`config.mk`:
```
export PLATFORM = ihp-sg13g2
export DESIGN_NAME = gray_step_decoder
export DESIGN_NICKNAME = d
export VERILOG_FILES = /design/src/rtl/gray_pkg.sv /design/src/rtl/gray_to_bin.sv /design/src/rtl/gray_step_decoder.sv
export SDC_FILE = /design/constraint.sdc
export NUM_CORES = 1
export LEC_CHECK = 0
export BUFFER_PORTS_ARGS = -buffer_cell sg13g2_buf_2
export CAP_MARGIN = 5
export CORE_AREA = 20 20 83 86
export CTS_CLUSTER_DIAMETER = 150
export DETAILED_ROUTE_END_ITERATION = 16
export DIE_AREA = 0 0 103 106
export PLACE_DENSITY = 0.72
export SYNTH_ARGS = -nofsm -noshare
export SYNTH_HDL_FRONTEND = slang
export SYNTH_SLANG_ARGS = --single-unit
```
`constraint.sdc`:
```
create_clock -name clk -period 3.4 [get_ports clk]
set_clock_uncertainty 0.1 [all_clocks]
set_input_delay 0.51 -clock clk [delete_from_list [all_inputs] [get_ports clk]]
set_output_delay 0.51 -clock clk [all_outputs]
set_load 0.01 [all_outputs]
```
`src/rtl/gray_pkg.sv`:
```
// Shared definitions for gray-domain blocks: decoder state encoding and a gray-to-binary helper.
package gray_pkg;

  localparam int unsigned GRAY_MAX_W = 32;

  typedef enum logic [1:0] {
    ST_UNLOCKED = 2'd0,
    ST_LOCKED   = 2'd1,
    ST_SUSPECT  = 2'd2
  } state_e;

  // Each binary bit is the XOR of its gray bit and all more-significant gray bits.
  function automatic logic [GRAY_MAX_W-1:0] gray2bin(input logic [GRAY_MAX_W-1:0] g);
    logic [GRAY_MAX_W-1:0] b;
    b = g;
    for (int unsigned i = 1; i < GRAY_MAX_W; i++) begin
      b = b ^ (g >> i);
    end
    return b;
  endfunction

endpackage

```
`src/rtl/gray_to_bin.sv`:
```
// Purely combinational reflected-binary gray to binary converter.
module gray_to_bin #(
  parameter int unsigned WIDTH = 3
) (
  input  logic [WIDTH-1:0] gray_i,
  output logic [WIDTH-1:0] bin_o
);

  always_comb begin
    bin_o = '0;
    bin_o[WIDTH-1] = gray_i[WIDTH-1];
    for (int i = int'(WIDTH) - 2; i >= 0; i--) begin
      bin_o[i] = bin_o[i+1] ^ gray_i[i];
    end
  end

endmodule

```
`src/rtl/gray_step_decoder.sv`:
```
// Samples a gray code, converts it to binary and classifies each sample as hold/up/down/illegal,
// with lock tracking and a saturating error counter.
module gray_step_decoder
  import gray_pkg::*;
#(
  parameter int unsigned WIDTH     = 3,
  parameter int unsigned ERR_CNT_W = 8
) (
  input  logic                 clk,
  input  logic                 rst_n,
  input  logic [WIDTH-1:0]     gray_in,
  input  logic                 sample_en,
  input  logic                 clr_err,
  output logic [WIDTH-1:0]     bin_out,
  output logic                 step_up,
  output logic                 step_dn,
  output logic                 step_err,
  output logic                 locked,
  output logic [ERR_CNT_W-1:0] err_cnt
);

  state_e               state_q, state_d;
  logic [WIDTH-1:0]     bin_q, bin_d;
  logic                 up_q, up_d;
  logic                 dn_q, dn_d;
  logic                 err_q, err_d;
  logic                 locked_q, locked_d;
  logic [ERR_CNT_W-1:0] err_cnt_q, err_cnt_d;

  logic [WIDTH-1:0]     new_bin_c;
  logic [WIDTH-1:0]     diff_c;
  logic                 is_up_c, is_dn_c, is_err_c;

  gray_to_bin #(.WIDTH(WIDTH)) u_gray_to_bin (
    .gray_i (gray_in),
    .bin_o  (new_bin_c)
  );

  // Modular difference against the last accepted value.
  assign diff_c   = new_bin_c - bin_q;
  assign is_up_c  = (diff_c == WIDTH'(1));
  assign is_dn_c  = (diff_c == '1);
  assign is_err_c = (diff_c != '0) && !is_up_c && !is_dn_c;

  always_comb begin
    state_d  = state_q;
    bin_d    = bin_q;
    up_d     = 1'b0;
    dn_d     = 1'b0;
    err_d    = 1'b0;
    locked_d = locked_q;
    if (sample_en) begin
      bin_d = new_bin_c;
      unique case (state_q)
        ST_UNLOCKED: begin
          state_d  = ST_LOCKED;
          locked_d = 1'b1;
        end
        ST_LOCKED: begin
          if (is_err_c) begin
            err_d   = 1'b1;
            state_d = ST_SUSPECT;
          end else begin
            up_d = is_up_c;
            dn_d = is_dn_c;
          end
        end
        ST_SUSPECT: begin
          if (is_err_c) begin
            err_d    = 1'b1;
            state_d  = ST_UNLOCKED;
            locked_d = 1'b0;
          end else begin
            up_d    = is_up_c;
            dn_d    = is_dn_c;
            state_d = ST_LOCKED;
          end
        end
        default: begin
          state_d  = ST_UNLOCKED;
          locked_d = 1'b0;
        end
      endcase
    end
  end

  // Clear applies first so an error in the same cycle is still counted.
  always_comb begin
    err_cnt_d = clr_err ? '0 : err_cnt_q;
    if (err_d && (err_cnt_d != '1)) begin
      err_cnt_d = err_cnt_d + ERR_CNT_W'(1);
    end
  end

  always_ff @(posedge clk or negedge rst_n) begin
    if (!rst_n) begin
      state_q   <= ST_UNLOCKED;
      bin_q     <= '0;
      up_q      <= 1'b0;
      dn_q      <= 1'b0;
      err_q     <= 1'b0;
      locked_q  <= 1'b0;
      err_cnt_q <= '0;
    end else begin
      state_q   <= state_d;
      bin_q     <= bin_d;
      up_q      <= up_d;
      dn_q      <= dn_d;
      err_q     <= err_d;
      locked_q  <= locked_d;
      err_cnt_q <= err_cnt_d;
    end
  end

  assign bin_out  = bin_q;
  assign step_up  = up_q;
  assign step_dn  = dn_q;
  assign step_err = err_q;
  assign locked   = locked_q;
  assign err_cnt  = err_cnt_q;

endmodule

```
Yosys cells after proc, flatten, opt, wreduce, memory -nomap -nowiden
Index checks and enable logic that the tools add are counted.
- register bits after elaboration: 17
- input bits: 7
- output and inout port bits: 15
- word-level logic and storage cells: 45
- add/subtract/negate cells: 2
- equality and inequality tests: 7
- muxes and demuxes: 16
- bitwise gates (word level): 3
- reduce and logical (&&, ||, !) cells: 10
- operators with widths (cell ; count):
    $mux W8 ; 2
    $mux W1 ; 11
    $add A8 B1 Y8 const B ; 1
    $ne A8 B8 Y1 const B ; 1
    $pmux W2 S3 ; 1
    $ne A2 B2 Y1 const B ; 2
    $eq A3 B1 Y1 const B ; 1
    $eq A3 B3 Y1 const B ; 1
    $logic_and A1 B1 Y1 ; 3
    $pmux W1 S3 ; 1
    $reduce_and A3 Y1 ; 1
    $reduce_bool A3 Y1 ; 1
    $sub A3 B3 Y3 ; 1
    $eq A2 B1 Y1 const B ; 1
    $eq A2 B2 Y1 const B ; 1
    $logic_not A1 Y1 ; 2
    $logic_not A2 Y1 ; 1
    $mux W2 ; 1
    $reduce_and A2 Y1 ; 1
    $reduce_or A2 Y1 ; 1
    $xor A1 B1 Y1 ; 2
    $not A1 Y1 ; 1

Longest topological paths before layout
Gate-level depths: netlist (run 1).
- word-level depth: 12
- gate-level depth with buffers: 8
- mapped depth without buffers: 5

Modules after synthesis
From an unflattened synthesis (run 1), not the netlist that was laid out.
- cell total of the unflattened synthesis: 103
- area total of the unflattened synthesis: 1700.1 um2
- by module, submodules not included (module ; instances ; cells each ; area an instance (um2) ; seq. area each (um2)):
    gray_step_decoder ; 1 ; 100 ; 1663.8 ; 832.8
    gray_to_bin ; 1 ; 3 ; 36.3 ; 0.0

Worst setup path before layout (run 1)
No wires, ideal clock.
- path type: input-to-reg
- start point: input gray_in[1]
- end point: register err_cnt_q[3] (netlist: err_cnt[3])
- library setup time: 0.122 ns
- arrival time: 1.422 ns
- required time: 3.178 ns
- path slack: 1.756 ns
- cell stages on the path: 7
- path buffers: 2
- path through: buf_8 -> xnor2_1 -> mux2_1 -> a221oi_1 -> buf_2 -> and4_1 -> mux2_1
- longest elaborated chain between the ends: 12
- elaborated cells between the ends (all ways): 15
- classes of those cells: add/sub (1); eq/ne (2); mux (4); bitwise (2); reduce/logical (6)
- ends and longest elaborated chain (element ; RTL line ; text):
    from (decl) ; gray_step_decoder.sv:11 ; input logic [WIDTH-1:0] gray_in,
    $xor A1 B1 Y1 (*) ; gray_to_bin.sv:13 ; bin_o[i] = bin_o[i+1] ^ gray_i[i];
    $xor A1 B1 Y1 ; gray_to_bin.sv:13 ;
    $sub A3 B3 Y3 (*) ; gray_step_decoder.sv:40 ; assign diff_c = new_bin_c - bin_q;
    $eq A3 B1 Y1 ; gray_step_decoder.sv:41 ; assign is_up_c = (diff_c == WIDTH'(1));
    $logic_not A1 Y1 ; gray_step_decoder.sv:43 ; assign is_err_c = (diff_c != '0) && !is_up_c && !is_dn_c;
    $logic_and A1 B1 Y1 ; gray_step_decoder.sv:43 ;
    $logic_and A1 B1 Y1 (*) ; gray_step_decoder.sv:43 ;
    $mux W1 (*) ; gray_step_decoder.sv:60, gray_step_decoder.sv:69 ;
    $mux W1 (*) ; -- ;
    $mux W1 (*) ; gray_step_decoder.sv:52 ; if (sample_en) begin
    $logic_and A1 B1 Y1 (*) ; gray_step_decoder.sv:90 ; if (err_d && (err_cnt_d != '1)) begin
    $mux W8 (*) ; gray_step_decoder.sv:90 ;
    net err_cnt_d[3] ; gray_step_decoder.sv:28 ; logic [ERR_CNT_W-1:0] err_cnt_q, err_cnt_d;
    to (signal assigned) ; gray_step_decoder.sv:111 ; err_cnt_q <= err_cnt_d;
    to (decl) ; gray_step_decoder.sv:28 ;
The timed path passes the listed nets; every way through them passes the cells marked *.
A chain may end at the register's enable or synchronous reset.

Worst setup path in the final report (run 1)
Same ends and word-level chain as after synthesis.

==> results.txt, run 1 <==
----------------------------------------------------
[Status]
  Result of the run ... finished, final reports clean

[Clock tree]
  TritonCTS Buffers ... 5
  Clock edge transition at the registers on the reported setup and hold paths ... about 60 ps
  Worst skew pair latency ... 190 ps
  Clock tree from TritonCTS ... done
  Post-CTS Setup Repair Bufs ... 0
  Cell chosen for the clock root ... sg13g2_buf_2
  Post-cts resize count ... 0
  Count of hold-fix buffers inserted at cts ... 0
  Maximum clock insertion buffer count ... 2
  Clock net sink count ... 17
  H-Tree Level Count ... 2

[Drt]
  DRC violations left ... 0
  Routed len/inst ... around 22 um
  Wire length after detailed routing ... approximately 3500 um
  First DRT Iteration DRCs ... 65
  Number of nets with antenna violations after detailed routing ... 0
  Vias per Instance ... approximately 6.1
  Via count of the routed design ... roughly 950
  First-pass DRT Iterations ... 4

[Setup path]
  R2r endpoint ... err_cnt[3]
  Critical Path End Type ... flop
  Reg2Reg Depth ... 8
  Crit-path max FO ... 8
  Critical path start-end classification ... in2reg
  Worst EP arrival ... between 1500 and 2000 ps
  Reg-to-reg setup timing slack ... 1450 ps
  Startpoint type of the worst setup path ... input pin
  Launching instance or port of the critical path ... gray_in[1]
  Worst reg2reg path startpoint ... bin_out[2]
  CP Data Required Time ... between 3000 and 4000 ps
  CP Capture Point ... err_cnt[3]

[Final layout]
  Fraction of final layout cells sized beyond drive strength 1 ... 0.168
  Area growth from synthesis to final layout ... 10.7%
  Most common library cell in the layout ignoring fill and taps ... sg13g2_buf_2
  Utilization after layout ... 0.581
  Filler cell count ... between 200 and 250
  Leading cell types in the layout, fill and taps excluded ... sg13g2_buf_2, sg13g2_dfrbpq_1, sg13g2_inv_1
  Final layout net count ... about 160
  Antenna diode instance count ... 0

[GRT]
  Initial antenna violation count ... 0
  Maximum number of pins on one net before global-route repair ... 9
  GR Metal2 Demand/Resource ... 0.124
  Via count of the first global-routing pass ... ~950
  Global routing Metal3 resource utilization ... 0.0767
  Metal4 layer usage reported by global route ... 0
  Overflow left after global routing ... 0
  Global routing's busiest layer ... Metal2
  First-pass GRT wire length ... roughly 5700 um
  Global-route usage over all layers ... 0.0484

[STA]
  Shortest period the worst path allows ... roughly 2000 ps
  Highest attainable clock frequency ... approximately 500 MHz
  Setup violation total in the final timing report ... 0
  Max-fanout violation count ... 0
  Slew @ Worst Pin ... around 350 ps
  Final number of max-transition violations ... 0
  Setup repair after global routing missed its margin ... no
  Count of final hold-check violations ... 0
  Final worst path period share ... 0.589
  Setup TNS ... 0 ps
  Relative slew margins ... 0.861

[Floorplanning]
  Initial core utilization ... 0.525
  I/O pin count ... 22
  Number of rows created at floorplan ... 16
  Floorplan die height ... approximately 110 um
  Floorplan die area ... approximately 11000 um2
  Taps Inserted ... 0
  Core box area ... 3770 um2
  Overall die width ... ~100 um

[Logic synthesis]
  Synthesized area divided by synthesized cell count ... around 16 um2
  Mapped Nets ... approximately 130
  Post-Synthesis Cell Area ... 1980 um2
  Number of distinct standard cells referenced by the synthesized netlist ... 25
  Post-Syn Instances ... between 100 and 150
  FF+latch count, synth ... 17
  YS warnings ... 1
  Sequential-to-total area share from yosys stat ... 0.420

[Run]
  Max-Cap Viols ... 0

[Placed design]
  HPWL reported at the end of detailed placement ... ~2700 um
  Number of port buffers ... 21
  Routability congestion estimate ... around 0.49

[Pwr]
  Max rail drop VDD ... approximately 2.1 mV
  PwrDens ... between 200 and 250 nW/um2
  Leak ... around 0.11 uW

[Hold path]
  Path category of the worst min-delay check ... reg2reg

----------------------------------------------------
[worst min-delay path by stage]
stage	start	endpoint	slack, ps	depth (start not counted)
6_report	err_cnt[7]	err_cnt[7]	230	2
5_1_grt	err_cnt[6]	err_cnt[7]	260	2
4_1_cts	err_cnt[7]	err_cnt[7]	230	2
3_5_place_dp	err_cnt[7]	err_cnt[7]	220	2
3_3_place_gp	err_cnt[7]	err_cnt[7]	210	2
2_1_floorplan	locked	locked	210	2
[metal layers]
layer   wire (um)  part of all wire  vias to the layer above
Metal5          0                 0                        -
Metal2       1740              0.50                      404
Metal1          -                 -                      508
Metal4         96             0.028                        0
Metal3       1620              0.47                       34
[cell usage after synthesis, drive strengths merged]
library cell,instances,area [um2]
buf,8,112
nand3,6,54.4
nand2b,3,27.2
and3,1,12.7
mux2,10,181
nand2,7,50.8
nor2,8,58.1
nor3,2,18.1
xnor2,4,58.1
a21oi,9,81.6
o21ai,7,63.5
a21o,4,50.8
nor4,1,10.9
dfrbpq,17,833
and2,4,36.3
nor2b,6,54.4
nand4,3,32.7
xor2,1,14.5
and4,6,87.1
inv,10,54.4
a22oi,3,32.5
a221oi,3,43.5
or3,1,12.7
[flip-flops by register name, summed over array words and instances, names as in the netlist]
signal,flops
step_dn,1
locked,1
bin_out,3
step_err,1
step_up,1
err_cnt,8
state_q,2
[area by class of cell]
type | instances | area, um2 | area share
inverters | 10 | 54.4 | 0.0248
repair buffers | 31 | 263 | 0.120
clock buffers | 5 | 45.4 | 0.0207
flip-flops and latches | 17 | 833 | 0.380
multi-input cells | 89 | 982 | 0.447
clock inverters | 3 | 16.3 | 0.00744
[power breakdown]
part	switching [uW]	total, uW	internal (uW)
logic	62.0	120	58.2
registers	20.4	330	309
clock network	44.7	76.5	31.8
[worst max-delay path: stages]
cell and delay, ps:
sg13g2_buf_2 70, sg13g2_buf_1 150, sg13g2_nor2b_1 80, sg13g2_mux2_1 120, sg13g2_a221oi_1 320, sg13g2_buf_1 200
sg13g2_buf_1 160, sg13g2_and4_1 190, sg13g2_mux2_1 170
[logic make-up (layout without fill, tap and decap cells)]
kind of cell	Yosys count	after routing	synth area share
flip-flops	17	17	0.420
AND/OR/NAND/NOR	48	48	0.230
multiplexers	10	10	0.0916
XOR/XNOR	5	5	0.0366
AO/OA/AOI/OAI	26	26	0.137
buffers and inverters	18	49	0.0843
[metrics by stage]
stage / area [um2] / worst slack (ps) / power, uW / hold WS, ps / instances
after global placement: 2130 / 1320 / 451 / 213 / 147
after detailed placement: 2130 / 1200 / 454 / 215 / 147
after CTS: 2190 / 1400 / 529 / 234 / 155
after floorplan: 1980 / 1760 / 421 / 213 / 124
after global routing: 2190 / 1280 / 553 / 256 / 155
final: 2190 / 1400 / 526 / 231 / 155
No activity file was read; power rests on OpenSTA's default activity.
==> run 2, diff against run 1 <==
- CORE_AREA: 20 20 83 86 -> default
- CORE_MARGIN: default -> 20
- CORE_UTILIZATION: default -> 50
- DIE_AREA: 0 0 103 106 -> default
- PLACE_DENSITY: 0.72 -> 0.74
- clock period: 3.4 -> 1.6 ns (I/O delays scaled with it)
==> run 2 against run 1 <==
Against the previous run: worst hold slack got worse by 160 ps; cell area up 0.99%; setup slack worse by 1200 ps; sequential power is 110% higher; clock power increased by 110%; count of clock-buffer cells in the layout stayed put; power rose by 110%; non-clock buffer count is 3 higher; first-iteration DRC count increased by 75%; sequential share of layout area is 0.37 points lower; wire length grew 5.1%; critical endpoint is now err_cnt[5]; highest routed layer is now Metal5.
==> results.txt, run 2 (synthesis results as in run 1) <==
----------------------------------------------------
[Hold path]
  Path category of the worst min-delay check ... in2reg (was reg2reg)

[Setup path]
  Reg-to-reg setup timing slack ... 150 ps (was 1450 ps)
  R2r endpoint ... err_cnt[5] (was err_cnt[3])
  Launching instance or port of the critical path ... bin_out[2] (was gray_in[1])
  Path length in cells of the critical path ... 8 (was 9)
  Reg2Reg Depth ... 8 (unchanged)
  Startpoint type of the worst setup path ... flop (was input pin)
  Most numerous cell on the critical path ... sg13g2_buf_1 (unchanged)
  CP Data Required Time ... 1540 ps (was 3370 ps)
  Critical path start-end classification ... reg2reg (was in2reg)
  Worst reg2reg path startpoint ... bin_out[2] (unchanged)
  Crit-path max FO ... 6 (was 8)
  CP Capture Point ... err_cnt[5] (was err_cnt[3])
  Worst EP arrival ... 1390 ps (was 1980 ps)
  Slowest CP cell ... sg13g2_dfrbpq_1 (was sg13g2_a221oi_1)
  Critical Path End Type ... flop (unchanged)
  Buffer and inverter count on the worst path ... 3 (was 4)
  Critical path cell sequence ... buf_1 > nor2b_1 > mux2_1 > a221oi_1 > buf_1 > buf_1 > nand3_1 > a21oi_1 (was buf_2 > buf_1 > nor2b_1 > mux2_1 > a221oi_1 > buf_1 > buf_1 > and4_1 > mux2_1)
  Largest stage delay on the critical path ... 220 ps (was 320 ps)
  Dominant delay contributor by cell family on the critical path ... buffers and inverters (unchanged)

[STA]
  Slew @ Worst Pin ... 209 ps (was 349 ps)
  Final number of max-transition violations ... 0 (unchanged)
  Max-fanout violation count ... 0 (unchanged)
  Tightest hold margin ... 73.6 ps (was 231 ps)
  Final worst path period share ... 0.906
  Shortest period the worst path allows ... approximately 1400 ps
  Highest attainable clock frequency ... just under 700 MHz
  Setup repair after global routing missed its margin ... no (unchanged)
  Setup violation total in the final timing report ... 0 (unchanged)
  Relative slew margins ... 0.917 (was 0.861)
  Count of final hold-check violations ... 0 (unchanged)
  Setup TNS ... 0 ps (unchanged)

[Pwr]
  PwrDens ... 511 nW/um2 (was 240 nW/um2)
  Max rail drop VDD ... 3.81 mV (was 2.09 mV)
  Leak ... 0.0902 uW (was 0.107 uW)
  Total power ... 1130 uW (was 526 uW)

[Final layout]
  Antenna diode instance count ... 0 (unchanged)
  Fraction of final layout cells sized beyond drive strength 1 ... 0.165 (was 0.168)
  Final layout net count ... 164 (was 161)
  Most common library cell in the layout ignoring fill and taps ... sg13g2_buf_2 (unchanged)
  Area growth from synthesis to final layout ... 11.8% (was 10.7%)
  Non-filler cells in the finished layout ... 158 (was 155)
  Leading cell types in the layout, fill and taps excluded ... sg13g2_buf_2, sg13g2_dfrbpq_1, sg13g2_inv_1, sg13g2_buf_1, sg13g2_mux2_1 (was sg13g2_buf_2, sg13g2_dfrbpq_1, sg13g2_inv_1)
  Filler cell count ... 195 (was 209)
  Max FFs per register ... 8 (unchanged)

[Clock tree]
  Clock net sink count ... 17 (unchanged)
  TritonCTS Buffers ... 5 (unchanged)
  Count of hold-fix buffers inserted at cts ... 0 (unchanged)
  Cell chosen for the clock root ... sg13g2_buf_2 (unchanged)
  Clock tree from TritonCTS ... done (unchanged)
  Post-cts resize count ... 0 (unchanged)
  Maximum clock insertion buffer count ... 2 (unchanged)
  Clock edge transition at the registers on the reported setup and hold paths ... 60 ps (about the same)
  Post-CTS Setup Repair Bufs ... 0 (unchanged)
  H-Tree Level Count ... 2 (unchanged)
  Worst skew pair latency ... 180 ps (was 190 ps)

[Run]
  Max-Cap Viols ... 0 (unchanged)

[GRT]
  First-pass GRT wire length ... 5860 um (was 5660 um)
  Overflow left after global routing ... 0 (unchanged)
  Via count of the first global-routing pass ... 962 (was 948)
  Maximum number of pins on one net before global-route repair ... 9 (unchanged)
  Initial antenna violation count ... 0 (unchanged)
  Global-route usage over all layers ... 0.0495 (was 0.0484)

[Placed design]
  HPWL reported at the end of detailed placement ... 2930 um (was 2750 um)
  Routability congestion estimate ... 0.474 (was 0.487)
  Number of placed instances with taps included ... 150 (was 147)
  Number of port buffers ... 21 (unchanged)

[Drt]
  DRC violations left ... 0 (unchanged)
  Routed len/inst ... 23.0 um (was 22.3 um)
  Vias per Instance ... 6.25 (was 6.10)
  Metal3 wirelength from detailed routing ... 1590 um (was 1620 um)
  Metal4 WL post-DR ... 114 um (was 96 um)
  First-pass DRT Iterations ... 4 (unchanged)
  Wire length after detailed routing ... 3630 um (was 3460 um)
  Number of nets with antenna violations after detailed routing ... 0 (unchanged)
  Wire length on Metal2 ... 1900 um (was 1740 um)
  Via count of the routed design ... 988 (was 946)
  Top Metal Used ... Metal5 (was Metal4)
  First DRT Iteration DRCs ... 114 (was 65)

[Floorplanning]
  Floorplan die area ... 10600 um2 (was 10900 um2)
  Floorplan die height ... 103 um (was 106 um)
  Initial core utilization ... 0.560 (was 0.525)
  I/O pin count ... 22 (unchanged)
  Overall die width ... 103 um (about the same)
  Core box area ... 3540 um2 (was 3770 um2)
  Taps Inserted ... 0 (unchanged)
  Number of rows created at floorplan ... 15 (was 16)

[Status]
  Result of the run ... finished, final reports clean (unchanged)

----------------------------------------------------
## run 2: cell types whose count changed in the layout (fill, tap and decap cells not counted), sizes merged
| cell | previous run | this run |
|---|---|---|
| buf | 36 | 39 |
## run 2: routing by layer
layer   GRT usage  up-vias
Metal3     0.0776       33
Metal1          -      515
Metal2      0.126      438
Metal5          0        -
Metal4          0        2
## run 2: where the power goes
part,switching (uW),internal (uW)
clock,96.0,67.7
sequential,45.0,657
combinational,137,128
## run 2: worst min-delay path by stage
stage / startpoint / to / slack (ps) / cells past startpoint
global placement: locked / locked / 210 / 2
finish: clr_err / err_cnt[2] / 70 / 2
CTS: clr_err / err_cnt[2] / 70 / 2
floorplan: locked / locked / 210 / 2
detailed placement: locked / locked / 230 / 2
global route: clr_err / err_cnt[1] / 60 / 2
## run 2: per-stage QoR
step | area [um2] | utilization | setup slack (ps)
global route | 2220 | 0.626 | 22.4
finish | 2220 | 0.626 | 150
CTS | 2220 | 0.626 | 162
global placement | 2150 | 0.609 | 141
floorplan | 1980 | - | 226
detailed placement | 2150 | 0.609 | 100
## run 2: cell type report
type	count	area (um2)	share of cell area
Clock inverter	3	16.3	0.00737
Sequential cell	17	833	0.376
Inverter	10	54.4	0.0246
Clock buffer	5	45.4	0.0205
Timing Repair Buffer	34	285	0.129
Multi-Input combinational cell	89	982	0.443
